File: src/rtl/e603_gnrl_sync_filt_pkg.sv
// ----------------------------------------------------------------------------
// e603_gnrl_sync_filt_pkg
//   Shared constants and types for the multi-channel input synchroniser with
//   glitch filter.
//   - E603_SYNC_DP_MIN / E603_SYNC_DP_MAX : legal synchroniser depth range.
//   - E603_SYNC_FILT_W_DEF                : default filter counter width.
//   - E603_SYNC_RST_LOW                   : per-channel reset level used to
//                                           build an all-zero RST_VAL.
//   - e603_filt_act_e                     : per-edge filter decision.
// ----------------------------------------------------------------------------
package e603_gnrl_sync_filt_pkg;

  localparam int E603_SYNC_DP_MIN     = 2;
  localparam int E603_SYNC_DP_MAX     = 4;
  localparam int E603_SYNC_FILT_W_DEF = 4;

  // Replicate this bit DW times for the usual "all channels reset low" value.
  localparam logic E603_SYNC_RST_LOW = 1'b0;

  // What the filter does with one channel at one clock edge.
  typedef enum logic [1:0] {
    FILT_ACT_HOLD   = 2'd0,  // synced input agrees with output, clear count
    FILT_ACT_COUNT  = 2'd1,  // disagreement still inside the threshold window
    FILT_ACT_COMMIT = 2'd2   // disagreement stable long enough, take new level
  } e603_filt_act_e;

  // True when a depth value can be built by the top level.
  function automatic bit e603_sync_dp_legal(input int dp);
    return (dp >= E603_SYNC_DP_MIN) && (dp <= E603_SYNC_DP_MAX);
  endfunction

endpackage

File: src/rtl/e603_gnrl_sync_filt_ch.sv
// ----------------------------------------------------------------------------
// e603_gnrl_sync_filt_ch
//   One channel of the synchroniser: glitch filter counter, threshold
//   compare, filtered output level and registered edge pulses.
//   Ports:
//     clk      : core clock
//     rst_n    : synchronous active-low reset
//     s        : already-synchronised input level for this channel
//     filt_thr : shared stability threshold (unused when FILT_EN=0)
//     dout     : filtered level
//     rise     : one-cycle pulse in the first cycle dout is 1 after being 0
//     fall     : one-cycle pulse in the first cycle dout is 0 after being 1
// ----------------------------------------------------------------------------
module e603_gnrl_sync_filt_ch
  import e603_gnrl_sync_filt_pkg::*;
#(
  parameter int   FILT_EN = 1,
  parameter int   FILT_W  = E603_SYNC_FILT_W_DEF,
  parameter logic RST_BIT = E603_SYNC_RST_LOW
) (
  input  logic              clk,
  input  logic              rst_n,
  input  logic              s,
  input  logic [FILT_W-1:0] filt_thr,
  output logic              dout,
  output logic              rise,
  output logic              fall
);

  logic commit;

  if (FILT_EN != 0) begin : g_filt
    logic [FILT_W-1:0] cnt;
    logic [FILT_W-1:0] cnt_next;
    e603_filt_act_e    act;

    // The counter only advances while cnt < filt_thr, so it is bounded by
    // the threshold and cannot wrap. Using >= means a threshold lowered
    // below an in-flight count commits on the very next edge.
    always_comb begin
      act      = FILT_ACT_HOLD;
      cnt_next = '0;
      if (s != dout) begin
        if (cnt >= filt_thr) begin
          act = FILT_ACT_COMMIT;
        end else begin
          act      = FILT_ACT_COUNT;
          cnt_next = cnt + 1'b1;
        end
      end
    end

    always_ff @(posedge clk) begin
      if (!rst_n) begin
        cnt <= '0;
      end else begin
        cnt <= cnt_next;
      end
    end

    assign commit = (act == FILT_ACT_COMMIT);
  end else begin : g_nofilt
    // No filtering: behaves exactly like a threshold of zero.
    logic unused_thr;
    assign unused_thr = ^filt_thr;
    assign commit     = (s != dout);
  end

  // Pulses are registered alongside dout so they line up with the cycle in
  // which dout first shows its new value. Reset never creates a pulse.
  always_ff @(posedge clk) begin
    if (!rst_n) begin
      dout <= RST_BIT;
      rise <= 1'b0;
      fall <= 1'b0;
    end else begin
      if (commit) begin
        dout <= s;
      end
      rise <= commit &  s;
      fall <= commit & ~s;
    end
  end

endmodule

File: src/rtl/e603_gnrl_sync_filt.sv
// ----------------------------------------------------------------------------
// e603_gnrl_sync_filt
//   Multi-channel synchroniser for slow asynchronous level inputs (interrupts,
//   GPIO, wake pins, straps). Each channel goes through a DP-deep flop chain
//   and then a per-channel glitch filter with a shared runtime threshold.
//   Ports:
//     clk      : core clock
//     rst_n    : synchronous active-low reset
//     din_a    : asynchronous raw inputs, one bit per channel
//     filt_thr : filter threshold, quasi-static, shared by all channels
//     dout     : synchronised, filtered levels
//     rise     : one-cycle pulse per channel on dout 0->1
//     fall     : one-cycle pulse per channel on dout 1->0
// ----------------------------------------------------------------------------
module e603_gnrl_sync_filt
  import e603_gnrl_sync_filt_pkg::*;
#(
  parameter int            DP      = 2,
  parameter int            DW      = 8,
  parameter logic [DW-1:0] RST_VAL = {DW{E603_SYNC_RST_LOW}},
  parameter int            FILT_EN = 1,
  parameter int            FILT_W  = E603_SYNC_FILT_W_DEF
) (
  input  logic              clk,
  input  logic              rst_n,
  input  logic [DW-1:0]     din_a,
  input  logic [FILT_W-1:0] filt_thr,
  output logic [DW-1:0]     dout,
  output logic [DW-1:0]     rise,
  output logic [DW-1:0]     fall
);

  if (!e603_sync_dp_legal(DP)) begin : g_bad_dp
    $error("e603_gnrl_sync_filt: DP=%0d outside legal range %0d..%0d",
           DP, E603_SYNC_DP_MIN, E603_SYNC_DP_MAX);
  end

  // Plain flop chain with nothing between stages; stage[0] is the only
  // flop that samples asynchronous data and is the CDC endpoint.
  logic [DW-1:0] stage [DP];
  logic [DW-1:0] s;

  always_ff @(posedge clk) begin
    if (!rst_n) begin
      for (int k = 0; k < DP; k++) begin
        stage[k] <= RST_VAL;
      end
    end else begin
      stage[0] <= din_a;
      for (int k = 1; k < DP; k++) begin
        stage[k] <= stage[k-1];
      end
    end
  end

  assign s = stage[DP-1];

  for (genvar gi = 0; gi < DW; gi++) begin : g_ch
    e603_gnrl_sync_filt_ch #(
      .FILT_EN (FILT_EN),
      .FILT_W  (FILT_W),
      .RST_BIT (RST_VAL[gi])
    ) u_ch (
      .clk      (clk),
      .rst_n    (rst_n),
      .s        (s[gi]),
      .filt_thr (filt_thr),
      .dout     (dout[gi]),
      .rise     (rise[gi]),
      .fall     (fall[gi])
    );
  end

endmodule

File: config.mk
export PLATFORM = ihp-sg13g2
export DESIGN_NAME = e603_gnrl_sync_filt
export DESIGN_NICKNAME = d
export VERILOG_FILES = /design/src/rtl/e603_gnrl_sync_filt_pkg.sv /design/src/rtl/e603_gnrl_sync_filt_ch.sv /design/src/rtl/e603_gnrl_sync_filt.sv
export SDC_FILE = /design/constraint.sdc
export NUM_CORES = 1
export LEC_CHECK = 0
export ABC_CLOCK_PERIOD_IN_PS = 1610
export BUFFER_PORTS_ARGS = -buffer_cell sg13g2_buf_4
export CAP_MARGIN = 20
export CORE_UTILIZATION = 40
export CTS_CLUSTER_SIZE = 4
export DETAILED_ROUTE_END_ITERATION = 6
export PLACE_DENSITY = 0.66
export SYNTH_ARGS = -nofsm -noshare
export SYNTH_HDL_FRONTEND = slang
export SYNTH_SLANG_ARGS = --single-unit
File: constraint.sdc
create_clock -name clk -period 1.61 [get_ports clk]
set_input_delay 0.2415 -clock clk [delete_from_list [all_inputs] [get_ports clk]]
set_output_delay 0.2415 -clock clk [all_outputs]
set_load 0.01 [all_outputs]
---- Word level (Yosys, flattened, before mapping) ----
Memories as Yosys holds them, arrays and structs flattened.
Index checks and enable logic that the tools add are counted.
operators by class
  multiply operators ...................... 0
  bitwise logic cells ..................... 35
  shift operators ......................... 0
  mux-type cells .......................... 20
  equality and inequality tests ........... 16
  divide/modulo/power cells ............... 0
  $lt $le $gt $ge ......................... 8
  $add $sub $neg .......................... 8
  reductions and logical operators ........ 8
operator list
  operator                                     number
  adder 4 x 1 -> 4 bit, second input constant  8
  greater-or-equal comparator 4 bit            8
  two-way mux 2 bit                            16
  OR reduction 3 bit                           8
  NOT 1 bit                                    17
  AND 1 bit                                    16
  == test 2 bit, second input constant         8
  two-way mux 8 bit                            2
  != test 1 bit                                8
  two-way mux 1 bit                            2
  OR 1 bit                                     2
storage, ports and cells
  bits in latches ......................... 0
  register bits ........................... 56
  memories ................................ 1
  output and inout bits ................... 24
  memory bits (read-only) ................. 0
  memory bits (writable) .................. 16
  input bits .............................. 14
  word-level logic and storage cells ...... 128
memory list
  name   words  bits a word  rd ports  clocked after memory_dff  write ports  line                       RTL
  stage  2      8            2         0                         2            e603_gnrl_sync_filt.sv:40  logic [DW-1:0] stage [DP];

---- Longest topological paths before layout ----
Gate-level depths: netlist of run 1.
  word-level depth ........................ 5
  depth in mapped cells ................... 7
  gate-level depth less buffers ........... 5

---- Modules after synthesis ----
A second synthesis of run 1 with hierarchy kept.
second synthesis, totals
  cells, all modules ...................... 362
  area, all modules ....................... 6272.4 µm²
by module, submodules not included
  module                  cells each  sequential area each (µm²)  instances  area an instance (µm²)
  e603_gnrl_sync_filt_ch  41          342.9                       8          664.1
  e603_gnrl_sync_filt     34          783.8                       1          959.8

---- Least setup slack after synthesis of run 1 ----
Ideal clock, no wire load.
  path type ............................... input to register
  start ................................... input filt_thr[0]
  end ..................................... register g_ch[3].u_ch.dout
  stages .................................. 6
  required time ........................... 1.488 ns
  path slack .............................. 0.465 ns
  buffers on the path ..................... 1
  data arrival time ....................... 1.023 ns
  cell sequence ........................... buf_8 nor2b_1 a221oi_1 nor3_1 o21ai_1 mux2_1
between the ends
  longest elaborated chain between the ends .. 4
RTL lines
  item                               line                          RTL
  start, declared                    e603_gnrl_sync_filt.sv:27     input logic [FILT_W-1:0] filt_thr,
  greater-or-equal comparator 4 bit  e603_gnrl_sync_filt_ch.sv:44  if (cnt >= filt_thr) begin
  two-way mux 2 bit                  e603_gnrl_sync_filt_ch.sv:44
  two-way mux 2 bit                  e603_gnrl_sync_filt_ch.sv:43  if (s != dout) begin
  == test 2 bit                      e603_gnrl_sync_filt_ch.sv:61  assign commit = (act == FILT_ACT_COMMIT);
  end signal, assigned               e603_gnrl_sync_filt_ch.sv:78  dout <= s;
  end, declared                      e603_gnrl_sync_filt_ch.sv:25  output logic dout,
No other way between the ends.
A chain may end at the register's enable or synchronous reset.

---- Worst setup path in the final report of run 1 ----
  start ................................... register g_ch[3].u_ch.g_filt.cnt[1]
  end ..................................... register g_ch[3].u_ch.dout
between the ends
  longest elaborated chain between the ends .. 4
RTL lines
  item                               line                          RTL
  start, declared                    e603_gnrl_sync_filt_ch.sv:33  logic [FILT_W-1:0] cnt;
  start signal, assigned             e603_gnrl_sync_filt_ch.sv:57  cnt <= cnt_next;
  greater-or-equal comparator 4 bit  e603_gnrl_sync_filt_ch.sv:44
  two-way mux 2 bit                  e603_gnrl_sync_filt_ch.sv:44
  two-way mux 2 bit                  e603_gnrl_sync_filt_ch.sv:43
  == test 2 bit                      e603_gnrl_sync_filt_ch.sv:61
No other way between the ends.

==> flow_results.org, run 1 <==
** Worst setup path
- Required time reported for the critical path endpoint :: 1.83 ns
- Reg-to-reg critical path startpoint :: g_ch[3].u_ch.g_filt.cnt[1]
- The worst register-to-register path ends at g_ch[3].u_ch.dout.
- The critical path goes through nand2b_1, a221oi_1, nor3_1, o21ai_1, mux2_1.
- For the worst setup path, the data arrival time is 1.44 ns.
- Across all register-to-register paths, the minimum setup slack is between 0.3 and 0.4 ns.
- Startpoint kind of the worst setup timing path :: register
- The critical path contains buffers and inverters numbering 0 combined.
- R2R cell count :: 5
- Crit-path max cell delay :: 0.29 ns
- Endpoint kind of the worst setup timing path :: register
- Crit-path leading delay family :: compound AO/OA/AOI/OAI gates
- Slowest CP cell :: sg13g2_o21ai_1
- Of all nets on the critical path, the largest fanout is 6.
- The critical path is of the reg2reg type.

** Timing
- The smallest clock period supported by the final layout is computed as 1.219 ns.
- Setup violations remaining at the end of the flow were counted as 0.
- Setup repair after global routing left no endpoint under its margin.
- Summed over all failing endpoints, the final setup total negative slack is 0 ns.
- Transition time at the pin with the least slew margin :: roughly 0.33 ns
- Measured against its own limit, the worst slew margin works out to 86.86%.
- The count of endpoints failing hold in the final timing report came to 0.
- The max-fanout violation count is 1.
- Fin Clk Skew :: 0.003295 ns
- Final period utilization :: 75.70%
- The number of pins with negative max-slew slack in the final report was 0.
- Peak Freq :: 820.5 MHz

** Yosys
- Synth warnings :: 1
- The share of the Yosys chip area taken by registers is between 50% and 60%.
- Summing every instance area after synthesis gives around 0.0064 mm².
- Synthesis inferred just over 70 register bits.
- Largest cells by area after synthesis :: sg13g2_dfrbpq_1 (55%), sg13g2_and2_1 (4.5%), sg13g2_buf_1 (4.0%)
- Portion of synthesized cell area occupied by the leading cell type :: 54.88%
- Per-instance average area after synthesis :: 17.42 µm²
- Yosys top cell by area :: sg13g2_dfrbpq_1
- Counting every instance in the synthesized netlist gives ~370.
- Synth unique cells :: 26

** Global route
- Wire length of the first global-routing pass :: 16.21 mm
- The initial antenna violation count is 0.
- Entering global routing, the biggest net connects 17 pins.
- The total overflow left after global routing is 0.
- GRT Overall Usage :: between 5 and 6%
- Via count of the first global-routing pass :: ~2700

** Place
- Counting tap cells, the placed design contains a total of 457 instances.
- Once placement finished, the instance area stood at 0.007305 mm².
- Post-detailed-placement half-perimeter wirelength :: ~7.3 mm
- Routability-driven placement congestion ratio :: 0.4696
- In this run the tool buffered the top-level ports with 37 buffer cells.

** Routing
- Antenna viol nets, final :: 0
- Average wire length per cell after detail routing :: 19.75 µm
- Via Count :: 2565
- Routed wire length :: 9.518 mm
- In the routed layout, each cell is associated on average with a via count of 5.322.
- For this run, design rule violations remaining after detail routing come to 0.
- Starting DRT DRC Count :: 107
- The first detailed-routing pass took 4 iterations.

** Clock network
- Number of levels in the clock H-tree :: 4
- Once the clock tree was built, the resizer swapped 0 gates to a different size.
- CTS Sinks :: 72
- # hold bufs at CTS :: 0
- Clock-pin slew was measured on the worst setup and hold paths at roughly 0.03 ns.
- Setup Fix Bufs, Post-CTS :: 0
- Max Root-Sink Buffers :: 2
- In this run, CTS created clock tree buffers numbering 17.
- Clock tree synthesis selected as its root buffer the cell sg13g2_buf_4.
- TritonCTS clock tree :: built
- Clock latency on the worst-skew pair, taken at its later pin, is 0.33 ns.

** Floorplan
- Number of top-level pins :: 38
- Core region area :: 0.01575 mm²
- Y dimension of the die :: 161.8 µm
- Measured along the x axis, the die boundary spans 161.8 µm.
- The die covers roughly 0.026 mm².
- # Taps :: 0
- Initial standard-cell utilization of the core :: 40.81%
- Row count :: 33

** Cells and area
- Commonest cells after routing, fill and taps aside :: sg13g2_dfrbpq_1 (72), sg13g2_tiehi (72), sg13g2_buf_4 (38)
- Post-route design area :: 0.007740 mm²
- Fill cells in the final layout number 919.
- Layout cell share with drive strength beyond 1 :: 12.03%
- In the final design database the tool counted 490 nets.
- Relative to the synthesized area, the layout overhead comes to 20.44%.
- Non-filler cells, final :: approximately 480
- Core occupancy in the finished layout :: 49.15%
- Summing all multi-input logic gate instances after layout gives 0.002508 mm².
- The repair_antennas step left the layout with diodes totalling 0.
- Sequential Area :: 0.003527 mm²

** Hold path
- Counting instances, the worst hold path has a depth of 2.
- The tightest min-delay check is of the in2reg type.
- The worst hold path begins at din_a[7].
- For hold timing, the worst endpoint is stage[0][7].

** Power and ir drop
- Dividing total power by cell area gives a power density of 498.0 mW/mm².
- Leakage component of the power :: between 500 and 600 nW
- IR analysis of the VDD net gives a maximum drop of 5446 µV.

** Status
- Violations in the final reports :: fanout limit
- Result of the run :: complete, but fails checks

** Flow run
- Maxcap violations :: 0
==> metal layers <==
metal	wire length, µm	part of all wire, %	global-route usage, %	vias up
Metal5	0	0	0	-
Metal4	200	2.1	0	0
Metal3	4096	43	8.664	47
Metal2	5221	55	13.30	1070
Metal1	-	-	-	1448
==> worst max-delay path by stage <==
stage / startpoint / to / cells after the start
after floorplan: filt_thr[0] / g_ch[3].u_ch.dout / 6
after global placement: filt_thr[1] / g_ch[0].u_ch.dout / 7
after detailed placement: filt_thr[1] / g_ch[0].u_ch.dout / 7
after CTS: g_ch[7].u_ch.g_filt.cnt[1] / g_ch[7].u_ch.dout / 5
after global routing: g_ch[3].u_ch.g_filt.cnt[1] / g_ch[3].u_ch.dout / 5
final: g_ch[3].u_ch.g_filt.cnt[1] / g_ch[3].u_ch.dout / 5
==> stage by stage <==
stage	setup WS, ns	hold WS, ns	power [W]
finish	0.3912	0.05799	0.003855
global route	0.2589	0.02209	0.004001
CTS	0.3837	0.04265	0.003891
detailed placement	0.1786	0.2511	0.002628
global placement	0.2221	0.2518	0.002624
floorplan	0.4653	0.2490	0.002584
==> Yosys cell counts <==
| cell | n |
|---|---|
| sg13g2_buf_2 | 2 |
| sg13g2_nand3b_1 | 7 |
| sg13g2_a221oi_1 | 9 |
| sg13g2_or4_1 | 1 |
| sg13g2_nor4_1 | 3 |
| sg13g2_and3_1 | 16 |
| sg13g2_inv_1 | 12 |
| sg13g2_nand3_1 | 6 |
| sg13g2_a21o_1 | 3 |
| sg13g2_nor3_1 | 28 |
| sg13g2_and2_1 | 32 |
| sg13g2_nor2_1 | 19 |
| sg13g2_xnor2_1 | 13 |
| sg13g2_mux2_1 | 8 |
| sg13g2_nor2b_1 | 27 |
| sg13g2_buf_8 | 2 |
| sg13g2_nand2b_1 | 11 |
| sg13g2_or3_1 | 4 |
| sg13g2_nand2_1 | 13 |
| sg13g2_o21ai_1 | 23 |
| sg13g2_nand4_1 | 8 |
| sg13g2_tiehi | 1 |
| sg13g2_a21oi_1 | 11 |
| sg13g2_xor2_1 | 3 |
| sg13g2_buf_1 | 35 |
| sg13g2_dfrbpq_1 | 72 |
==> final cells by class <==
| type | instances | area share [%] |
|---|---|---|
| Clock buffer | 17 | 5.063 |
| Clock inverter | 8 | 0.5626 |
| Inverter | 12 | 0.8439 |
| Multi-Input combinational cell | 245 | 32.40 |
| Sequential cell | 72 | 45.57 |
| Tie cell | 72 | 6.751 |
| Timing Repair Buffer | 56 | 8.814 |
==> registers in the layout, summed over array words and instances, names as in the netlist <==
name,flops
g_ch.u_ch.rise,8
g_ch.u_ch.fall,8
stage,16
g_ch.u_ch.dout,8
g_ch.u_ch.g_filt.cnt,32
==> cells by family (layout without fill, tap and decap cells) <==
| kind of cell | Yosys count | count (layout) | share of synthesized area, % |
|---|---|---|---|
| AND/OR/NAND/NOR | 175 | 175 | 25.72 |
| flip-flops | 72 | 72 | 54.88 |
| buffers and inverters | 51 | 93 | 5.985 |
| AO/OA/AOI/OAI | 46 | 46 | 7.425 |
| XOR/XNOR | 16 | 16 | 3.614 |
| multiplexers | 8 | 8 | 2.259 |
| other | 1 | 72 | 0.1129 |
==> report_power, final <==
| group | total, W | switching (W) | internal (W) |
|---|---|---|---|
| logic | 0.000148 | 0.0000857 | 0.0000620 |
| clock network | 0.00125 | 0.000486 | 0.000763 |
| registers | 0.00246 | 0.0000109 | 0.00245 |
| total | 0.00385 | 0.000582 | 0.00327 |
(Power assumes the default switching activity.)
==> run 2, diff against run 1 <==
--- a/config.mk
+++ b/config.mk
@@ -5,7 +5,7 @@
 export SDC_FILE = /design/constraint.sdc
 export NUM_CORES = 1
 export LEC_CHECK = 0
-export ABC_CLOCK_PERIOD_IN_PS = 1610
+export ABC_CLOCK_PERIOD_IN_PS = 1200
 export BUFFER_PORTS_ARGS = -buffer_cell sg13g2_buf_4
 export CAP_MARGIN = 20
 export CORE_UTILIZATION = 40
==> constraint.sdc (replaced) <==
create_clock -name clk -period 1.2 [get_ports clk]
set_input_delay 0.18 -clock clk [delete_from_list [all_inputs] [get_ports clk]]
set_output_delay 0.18 -clock clk [all_outputs]
set_load 0.01 [all_outputs]
==> run 2 against run 1 <==
Effect of this change: the run still ends with fanout limit unresolved; critical path depth grew 2; cell area up 5.8%; via count rose by 5.2%; core utilization increased by 2.9 points; worst hold slack worse by 0.028 ns; first-iteration DRC count increased by 110%; combinational power grew 66%; clock skew hardly changed; global-route usage decreased by 0.12 points; final cell count rose by 7.5%; sequential share of layout area down 2.5 points; count of clock-buffer cells in the layout unchanged; critical endpoint is now g_ch[0].u_ch.g_filt.cnt[0]; highest routed layer unchanged.
==> flow_results.org, run 2 (synthesis gave the netlist of run 1 again) <==
** Routing
- The via count normalized by instance count is 5.210 (-2.1%).
- Routed wire length :: 9.588 mm (+0.74%)
- The DRC violation count after routing came to 0 (unchanged).
- Count of TritonRoute iterations in the first routing pass :: 4 (unchanged)
- Antenna viol nets, final :: 0 (unchanged)
- The detailed-route wire length per cell is 18.51 µm (-6.3%).
- The DRC marker count from the first detailed-route iteration is 221 (+110%).
- Via Count :: 2699 (+5.2%)

** Place
- Number of placed instances with taps included :: 481 (+5.3%)
- Setup slack at placement :: -0.05427 ns (-0.2329 ns)
- The HPWL after detailed placement is 7.311 mm (+0.17%).
- Routability-driven placement congestion ratio :: 0.4723 (+0.57%)
- Number of buffers inserted by port buffering :: 37 (unchanged)

** Cells and area
- Leaving out fill and tap cells, the most frequent cells in the layout are sg13g2_tiehi (72), sg13g2_dfrbpq_1 (71), sg13g2_buf_4 (38).
- The count of non-filler cells in the finished layout came to 518 (+7.5%).
- Sequential Area :: 0.003529 mm² (about the same)
- Most common cell after layout, fill and taps aside :: sg13g2_tiehi
- The area taken by multi-input logic gates is 0.002515 mm² (+0.29%).
- The largest registers in the layout are g_ch.u_ch.g_filt.cnt x32, stage x16.
- The count of fill cells added during filler insertion came to 884 (-3.8%).
- Layout cell share with drive strength beyond 1 :: 13.71% (+1.7 points)
- The flip-flop count of the largest register, all copies and words added came to 32 (unchanged).
- Inserted Diodes :: 0 (unchanged)
- The register with the most flip-flops in the final layout is g_ch.u_ch.g_filt.cnt.
- Fin nets :: 526 (+7.3%)
- Relative to the synthesized area, the layout overhead comes to 27.44%.

** Hold path
- Hold path depth :: 2 (unchanged)
- The path class of the tightest hold or removal check is in2reg.
- The worst hold path begins at rst_n.
- The path with the worst hold slack has its endpoint at stage[0][11].

** Flow run
- Maxcap violations :: 0 (unchanged)

** Global route
- Via count of the first global-routing pass :: 2716 (+0.15%)
- The maximum number of pins on one net before global-route repair was 17 (unchanged).
- Overflow left after global routing :: 0 (unchanged)
- The initial antenna violation count came to 0 (unchanged).
- GRT Overall Usage :: 5.241% (-0.12 points)
- The global-route wire length before repair was 15.63 mm (-3.6%).

** Worst setup path
- The worst register-to-register path begins at g_ch[0].u_ch.g_filt.cnt[0].
- The critical path in this run is classified as reg2reg.
- The worst setup path is captured at a register.
- Required time reported for the critical path endpoint :: 1.40 ns (-0.43 ns)
- The largest fanout on the critical path is 5 (-1).
- The worst register-to-register path ends at g_ch[0].u_ch.g_filt.cnt[0].
- The worst setup path is launched from a register.
- Arr. time, crit path :: 1.31 ns (-0.13 ns)
- R2R cell count :: 7 (+2)
- Minimum setup slack among reg-to-reg paths :: 0.09 ns (-0.30 ns)

** Timing
- Final worst-path setup slack :: 0.08981 ns (-0.3014 ns)
- The max-fanout violation count was 1 (unchanged).
- Pins over their slew limit :: 0 (unchanged)
- The highest attainable clock frequency is 900.7 MHz (+9.8%).
- The total of endpoints with negative setup slack in the final report was 0 (unchanged).
- The transition time of the tightest slew-check pin came to 0.2266 ns (-0.1029 ns).
- Clock period minus final worst setup slack :: 1.110 ns (-0.1086 ns)
- The period utilization is 92.52% (+17 points).
- Final hold violation count :: 0 (unchanged)
- RSZ-0062 raised after global routing :: false
- Headroom to the max-slew limit :: 90.96% (+4.1 points)
- The worst clock skew came to 0.003208 ns (-0.00008677 ns).

** Status
- The flow ran to the end, but the final reports show violations.
- The final reports fail on fanout limit.

** Floorplan
- # Taps :: 0 (unchanged)
- The horizontal die dimension is 161.8 µm (unchanged).
- Row count :: 33 (unchanged)
- Number of top-level pins :: 38 (unchanged)
- The die area was 0.02616 mm² (unchanged).
- The area inside the core boundary is 0.01575 mm² (unchanged).
- Y dimension of the die :: 161.8 µm (unchanged)
- Initial standard-cell utilization of the core :: 40.81% (unchanged)

** Clock network
- The sink count of the clock tree came to 72 (unchanged).
- Clock tree root driver cell :: sg13g2_buf_4
- The CTS clock-pin slew for the worst setup and hold paths came to 0.03 ns (about the same).
- TritonCTS built the clock tree.
- The number of CTS-inserted buffers is 17 (unchanged).
- Number of levels in the clock H-tree :: 4 (unchanged)
- The latest clock arrival within the worst-skew pair came to 0.33 ns (about the same).
- The maximum root-to-sink buffer count is 2 (unchanged).

** Power and ir drop
- The worst voltage drop across the vdd grid was 8527 µV (+57%).
- Leakage component of the power :: 518.9 nW (-3.2%)
- Power density over the cells :: 637.4 mW/mm² (+28%)
- Post-layout power :: 0.005221 W (+35%)
-- run 2: cell count changes in the layout (fill, tap and decap cells not counted) --
| cell | before | now |
|---|---|---|
| sg13g2_buf_2 | 4 | 9 |
| sg13g2_dlygate4sd3_1 | 0 | 8 |
| sg13g2_dfrbpq_2 | 0 | 1 |
| sg13g2_nor3_1 | 28 | 27 |
| sg13g2_nor3_2 | 0 | 1 |
| sg13g2_dfrbpq_1 | 72 | 71 |
| sg13g2_buf_1 | 15 | 32 |
| sg13g2_buf_8 | 16 | 22 |
-- run 2: layer usage --
| layer | global-route usage, % | vias to the layer above | wire length, µm |
|---|---|---|---|
| Metal2 | 12.57 | 1147 | 5167 |
| Metal1 | - | 1512 | - |
| Metal5 | 0 | - | 0 |
| Metal4 | 0 | 0 | 185 |
| Metal3 | 8.798 | 40 | 4236 |
-- run 2: what timing repair did --
item / in CTS / in global routing
setup endpoints to repair: 0 / 10
resized for setup: 0 / 2
hold buffers: 8 / 0
hold endpoints to repair: 8 / 0
setup buffers: 0 / 4
-- run 2: worst max-delay path by stage --
stage,start,endpoint,slack [ns]
after CTS,g_ch[0].u_ch.g_filt.cnt[0],g_ch[0].u_ch.g_filt.cnt[0],0.06
after floorplan,filt_thr[0],g_ch[3].u_ch.dout,0.12
final,g_ch[0].u_ch.g_filt.cnt[0],g_ch[0].u_ch.g_filt.cnt[0],0.09
after global routing,g_ch[0].u_ch.g_filt.cnt[0],g_ch[0].u_ch.g_filt.cnt[1],0.008
after global placement,filt_thr[0],g_ch[3].u_ch.g_filt.cnt[1],0.01
after detailed placement,filt_thr[0],g_ch[3].u_ch.g_filt.cnt[1],-0.05
-- run 2: power by group --
part | switching [W] | internal, W | total [W]
logic | 0.000124 | 0.000122 | 0.000246
clock network | 0.000653 | 0.00102 | 0.00168
registers | 0.0000146 | 0.00328 | 0.00330
-- run 2: worst max-delay path, stage by stage, from the launching register on --
cell and delay, ns:
sg13g2_dfrbpq_2 0.20, sg13g2_nand3b_1 0.13, sg13g2_a221oi_1 0.18, sg13g2_or3_1 0.13, sg13g2_o21ai_1 0.06, sg13g2_buf_2 0.10
sg13g2_buf_1 0.09, sg13g2_nor3_1 0.09
-- run 2: area by class of cell --
class	instances	share of cell area, %
multi-input cells	245	30.70
tie cells	72	6.380
inverters	12	0.7975
clock buffers	17	4.785
repair buffers	92	13.71
clock inverters	8	0.5317
flip-flops and latches	72	43.09
-- run 2: stage by stage --
stage	TNS (ns)	util [%]	hold slack, ns	area (µm²)
2_1_floorplan	0	-	0.2490	6942
3_3_place_gp	0	48.14	0.2516	7581
3_5_place_dp	-0.3234	48.14	0.2525	7581
4_1_cts	0	51.73	0.01522	8147
5_1_grt	0	52.01	0.003783	8190
6_report	0	52.01	0.03039	8190
==> run 3, diff against run 2 <==
--- a/config.mk
+++ b/config.mk
@@ -12,6 +12,7 @@
 export CTS_CLUSTER_SIZE = 4
 export DETAILED_ROUTE_END_ITERATION = 6
 export PLACE_DENSITY = 0.66
+export RECOVER_POWER = 50
 export SYNTH_ARGS = -nofsm -noshare
 export SYNTH_HDL_FRONTEND = slang
 export SYNTH_SLANG_ARGS = --single-unit
==> run 3 against run 2 <==
Effect of this change: the run still ends with fanout limit unresolved; flip-flop and latch count stayed put; critical path type unchanged; largest power group unchanged; worst hold slack worse by 0.00075 ns; first-iteration DRC count is 13% lower; combinational power is 2% lower.
==> flow_results.org, run 3 (synthesis gave the netlist of run 1 again) <==
** Status
- The run finished, with violations left.
- Violations in the final reports :: fanout limit

** Worst setup path
- The worst setup path is captured at a register.
- The setup path with the least slack is of type reg2reg.
- The endpoint arrival time on the critical path was 1.31 ns (about the same).
- Largest fanout on the critical path :: 5 (unchanged)
- Required time reported for the critical path endpoint :: 1.40 ns (about the same)
- R2R cell count :: 7 (unchanged)
- STA classifies the critical path startpoint as a register.

** Clock network
- The H-tree depth reported by CTS came to 4 (unchanged).
- TritonCTS built the clock tree.
- CTS Sinks :: 72 (unchanged)
- TritonCTS Buffers :: 17 (unchanged)
- Clock tree root driver cell :: sg13g2_buf_4
- Source-to-sink clock delay at the later pin of the worst-skew pair :: 0.33 ns (about the same)
- Clock transition at the registers of the reported paths :: 0.03 ns (about the same)
- Max Root-Sink Buffers :: 2 (unchanged)

** Cells and area
- P&R area growth vs syn :: 26.51%
- The count of fill cells added during filler insertion came to 889 (+0.57%).
- Non-filler cells, final :: 518 (unchanged)
- Largest registers :: g_ch.u_ch.g_filt.cnt x32, stage x16
- Inserted Diodes :: 0 (unchanged)
- Layout cell share with drive strength beyond 1 :: 7.336% (-6.4 points)
- The number of nets in the layout came to 526 (unchanged).
- The library cells used most frequently in the layout, excluding fill and tap cells, are sg13g2_tiehi (72), sg13g2_dfrbpq_1 (71), sg13g2_buf_1 (41).
- Most common cell after layout, fill and taps aside :: sg13g2_tiehi
- The flip-flop count of the largest register, all copies and words added is 32 (unchanged).
- g_ch.u_ch.g_filt.cnt holds more flip-flops than any other register.
- The share of the core filled with cells in the final layout came to 51.63% (-0.38 points).

** Timing
- Setup repair after global routing left no endpoint under its margin.
- Peak Freq :: 900.1 MHz (about the same)
- The worst clock skew is 0.003227 ns (+0.00001891 ns).
- The final period demand of the worst path was 1.111 ns (+0.0007592 ns).
- The total of endpoints with negative setup slack in the final report came to 0 (unchanged).
- The remaining max-slew budget at the tightest pin came to 90.97% (about the same).
- The count of endpoints failing hold in the final timing report is 0 (unchanged).
- Transition time at the pin with the least slew margin :: 0.2265 ns (-0.00004411 ns)
- The max-fanout violation count was 1 (unchanged).
- Pins over their slew limit :: 0 (unchanged)
- The period utilization came to 92.58% (about the same).

** Place
- The HPWL after detailed placement is 7.311 mm (unchanged).
- The global placement routability congestion was 0.4723 (unchanged).
- Number of placed instances with taps included :: 481 (unchanged)
- Number of buffers inserted by port buffering :: 37 (unchanged)

** Power and ir drop
- The sequential power share was 63.2% (about the same).
- Peak VDD IR :: 9197 µV (+7.9%)
- The power per standard cell area is 641.7 mW/mm² (+0.67%).
- The combinational share of power is 4.6% (about the same).
- Switching Share :: 15.18% (about the same)
- The switching power came to 0.0007918 W (about the same).
- Leakage component of the power :: 516.5 nW (-0.46%)
- The internal power summed over all cells was 0.004425 W (about the same).
- The clock share of power was 32.2% (about the same).

** Floorplan
- Full die area :: 0.02616 mm² (unchanged)
- Core region area :: 0.01575 mm² (unchanged)
- The number of well taps was 0 (unchanged).
- The vertical die dimension is 161.8 µm (unchanged).
- The starting density of the core was 40.81% (unchanged).
- Number of top-level pins :: 38 (unchanged)
- X dimension of the die :: 161.8 µm (unchanged)
- Row count :: 33 (unchanged)

** Global route
- The global-route wire length before repair came to 15.63 mm (unchanged).
- The maximum number of pins on one net before global-route repair came to 17 (unchanged).
- Initial antenna violation count :: 0 (unchanged)
- The number of global-route vias before repair was 2716 (unchanged).
- The overall track demand over capacity in global routing was 5.241% (unchanged).
- Overflow left after global routing :: 0 (unchanged)

** Routing
- Per-cell via count in the routed design :: 5.193 (-0.33%)
- Routed wire length :: 9.614 mm (+0.27%)
- Count of TritonRoute iterations in the first routing pass :: 4 (unchanged)
- Antenna viol nets, final :: 0 (unchanged)
- Starting DRT DRC Count :: 192 (-13%)
- The total number of vias came to 2690 (-0.33%).
- DRC violation count after routing :: 0 (unchanged)
- Average wire length per cell after detail routing :: 18.56 µm (+0.27%)

** Hold path
- Hold path depth :: 2 (unchanged)
- In this run the worst hold path is classified as in2reg.

** Flow run
- Maxcap violations :: 0 (unchanged)
## run 3: cell count changes in the layout (fill, tap and decap cells not counted)
| cell | previous run | this run |
|---|---|---|
| sg13g2_buf_4 | 38 | 6 |
| sg13g2_dlygate4sd2_1 | 0 | 24 |
| sg13g2_buf_1 | 32 | 41 |
| sg13g2_buf_2 | 9 | 8 |
## run 3: worst paths after layout
kind / slack, ns / endpoint / start
max: 0.09 / g_ch[0].u_ch.g_filt.cnt[0] / g_ch[0].u_ch.g_filt.cnt[0]
min: 0.03 / stage[0][11] / rst_n
min reg2reg: 0.26 / stage[0][11] / stage[0][3]
max reg2reg: 0.09 / g_ch[0].u_ch.g_filt.cnt[0] / g_ch[0].u_ch.g_filt.cnt[0]
## run 3: through the flow
step	area [µm²]	TNS (ns)	power [W]	worst slack [ns]	hold WS (ns)
finish	8130	0	0.005217	0.08905	0.02964
global route	8130	0	0.005409	0.007549	0.003343
CTS	8147	0	0.005270	0.05547	0.01522
detailed placement	7581	-0.3234	0.003554	-0.05427	0.2525
global placement	7581	0	0.003548	0.01222	0.2516
floorplan	6942	0	0.003467	0.1168	0.2490
## run 3: repair_timing
action / 4_1_cts / 5_1_grt
gates resized for setup: 0 / 2
endpoints found under the setup margin: 0 / 10
setup buffers: 0 / 4
hold buffers: 8 / 0
hold endpoints to repair: 8 / 0
## run 3: routing by layer
layer	part of all wire (%)	wire (µm)	GRT usage, %
Metal2	54	5191	12.57
Metal3	44	4240	8.798
Metal4	1.9	182	0
Metal5	0	0	0
## run 3: layout make-up
type / instances / area (µm²) / share of cell area, %
timing repair buffer: 92 / 1063 / 13.08
multi-input combinational: 245 / 2515 / 30.93
clock inverter: 8 / 43.55 / 0.5356
tie: 72 / 522.5 / 6.427
clock buffer: 17 / 391.9 / 4.820
sequential: 72 / 3529 / 43.41
inverter: 12 / 65.32 / 0.8034
## run 3: worst max-delay path, stage by stage (launching register included)
cell             delay [ns]
sg13g2_dfrbpq_2        0.20
sg13g2_nand3b_1        0.13
sg13g2_a221oi_1        0.18
sg13g2_or3_1           0.13
sg13g2_o21ai_1         0.06
sg13g2_buf_2           0.10
sg13g2_buf_1           0.09
sg13g2_nor3_1          0.09
## run 3: power groups by stage
stage | registers (W) | clock network, W | logic (W)
2_1_floorplan | 0.00333 | 0 | 0.000141
4_1_cts | 0.00330 | 0.00173 | 0.000240
3_5_place_dp | 0.00333 | 0 | 0.000223
5_1_grt | 0.00330 | 0.00184 | 0.000267
3_3_place_gp | 0.00333 | 0 | 0.000218
6_report | 0.00330 | 0.00168 | 0.000241
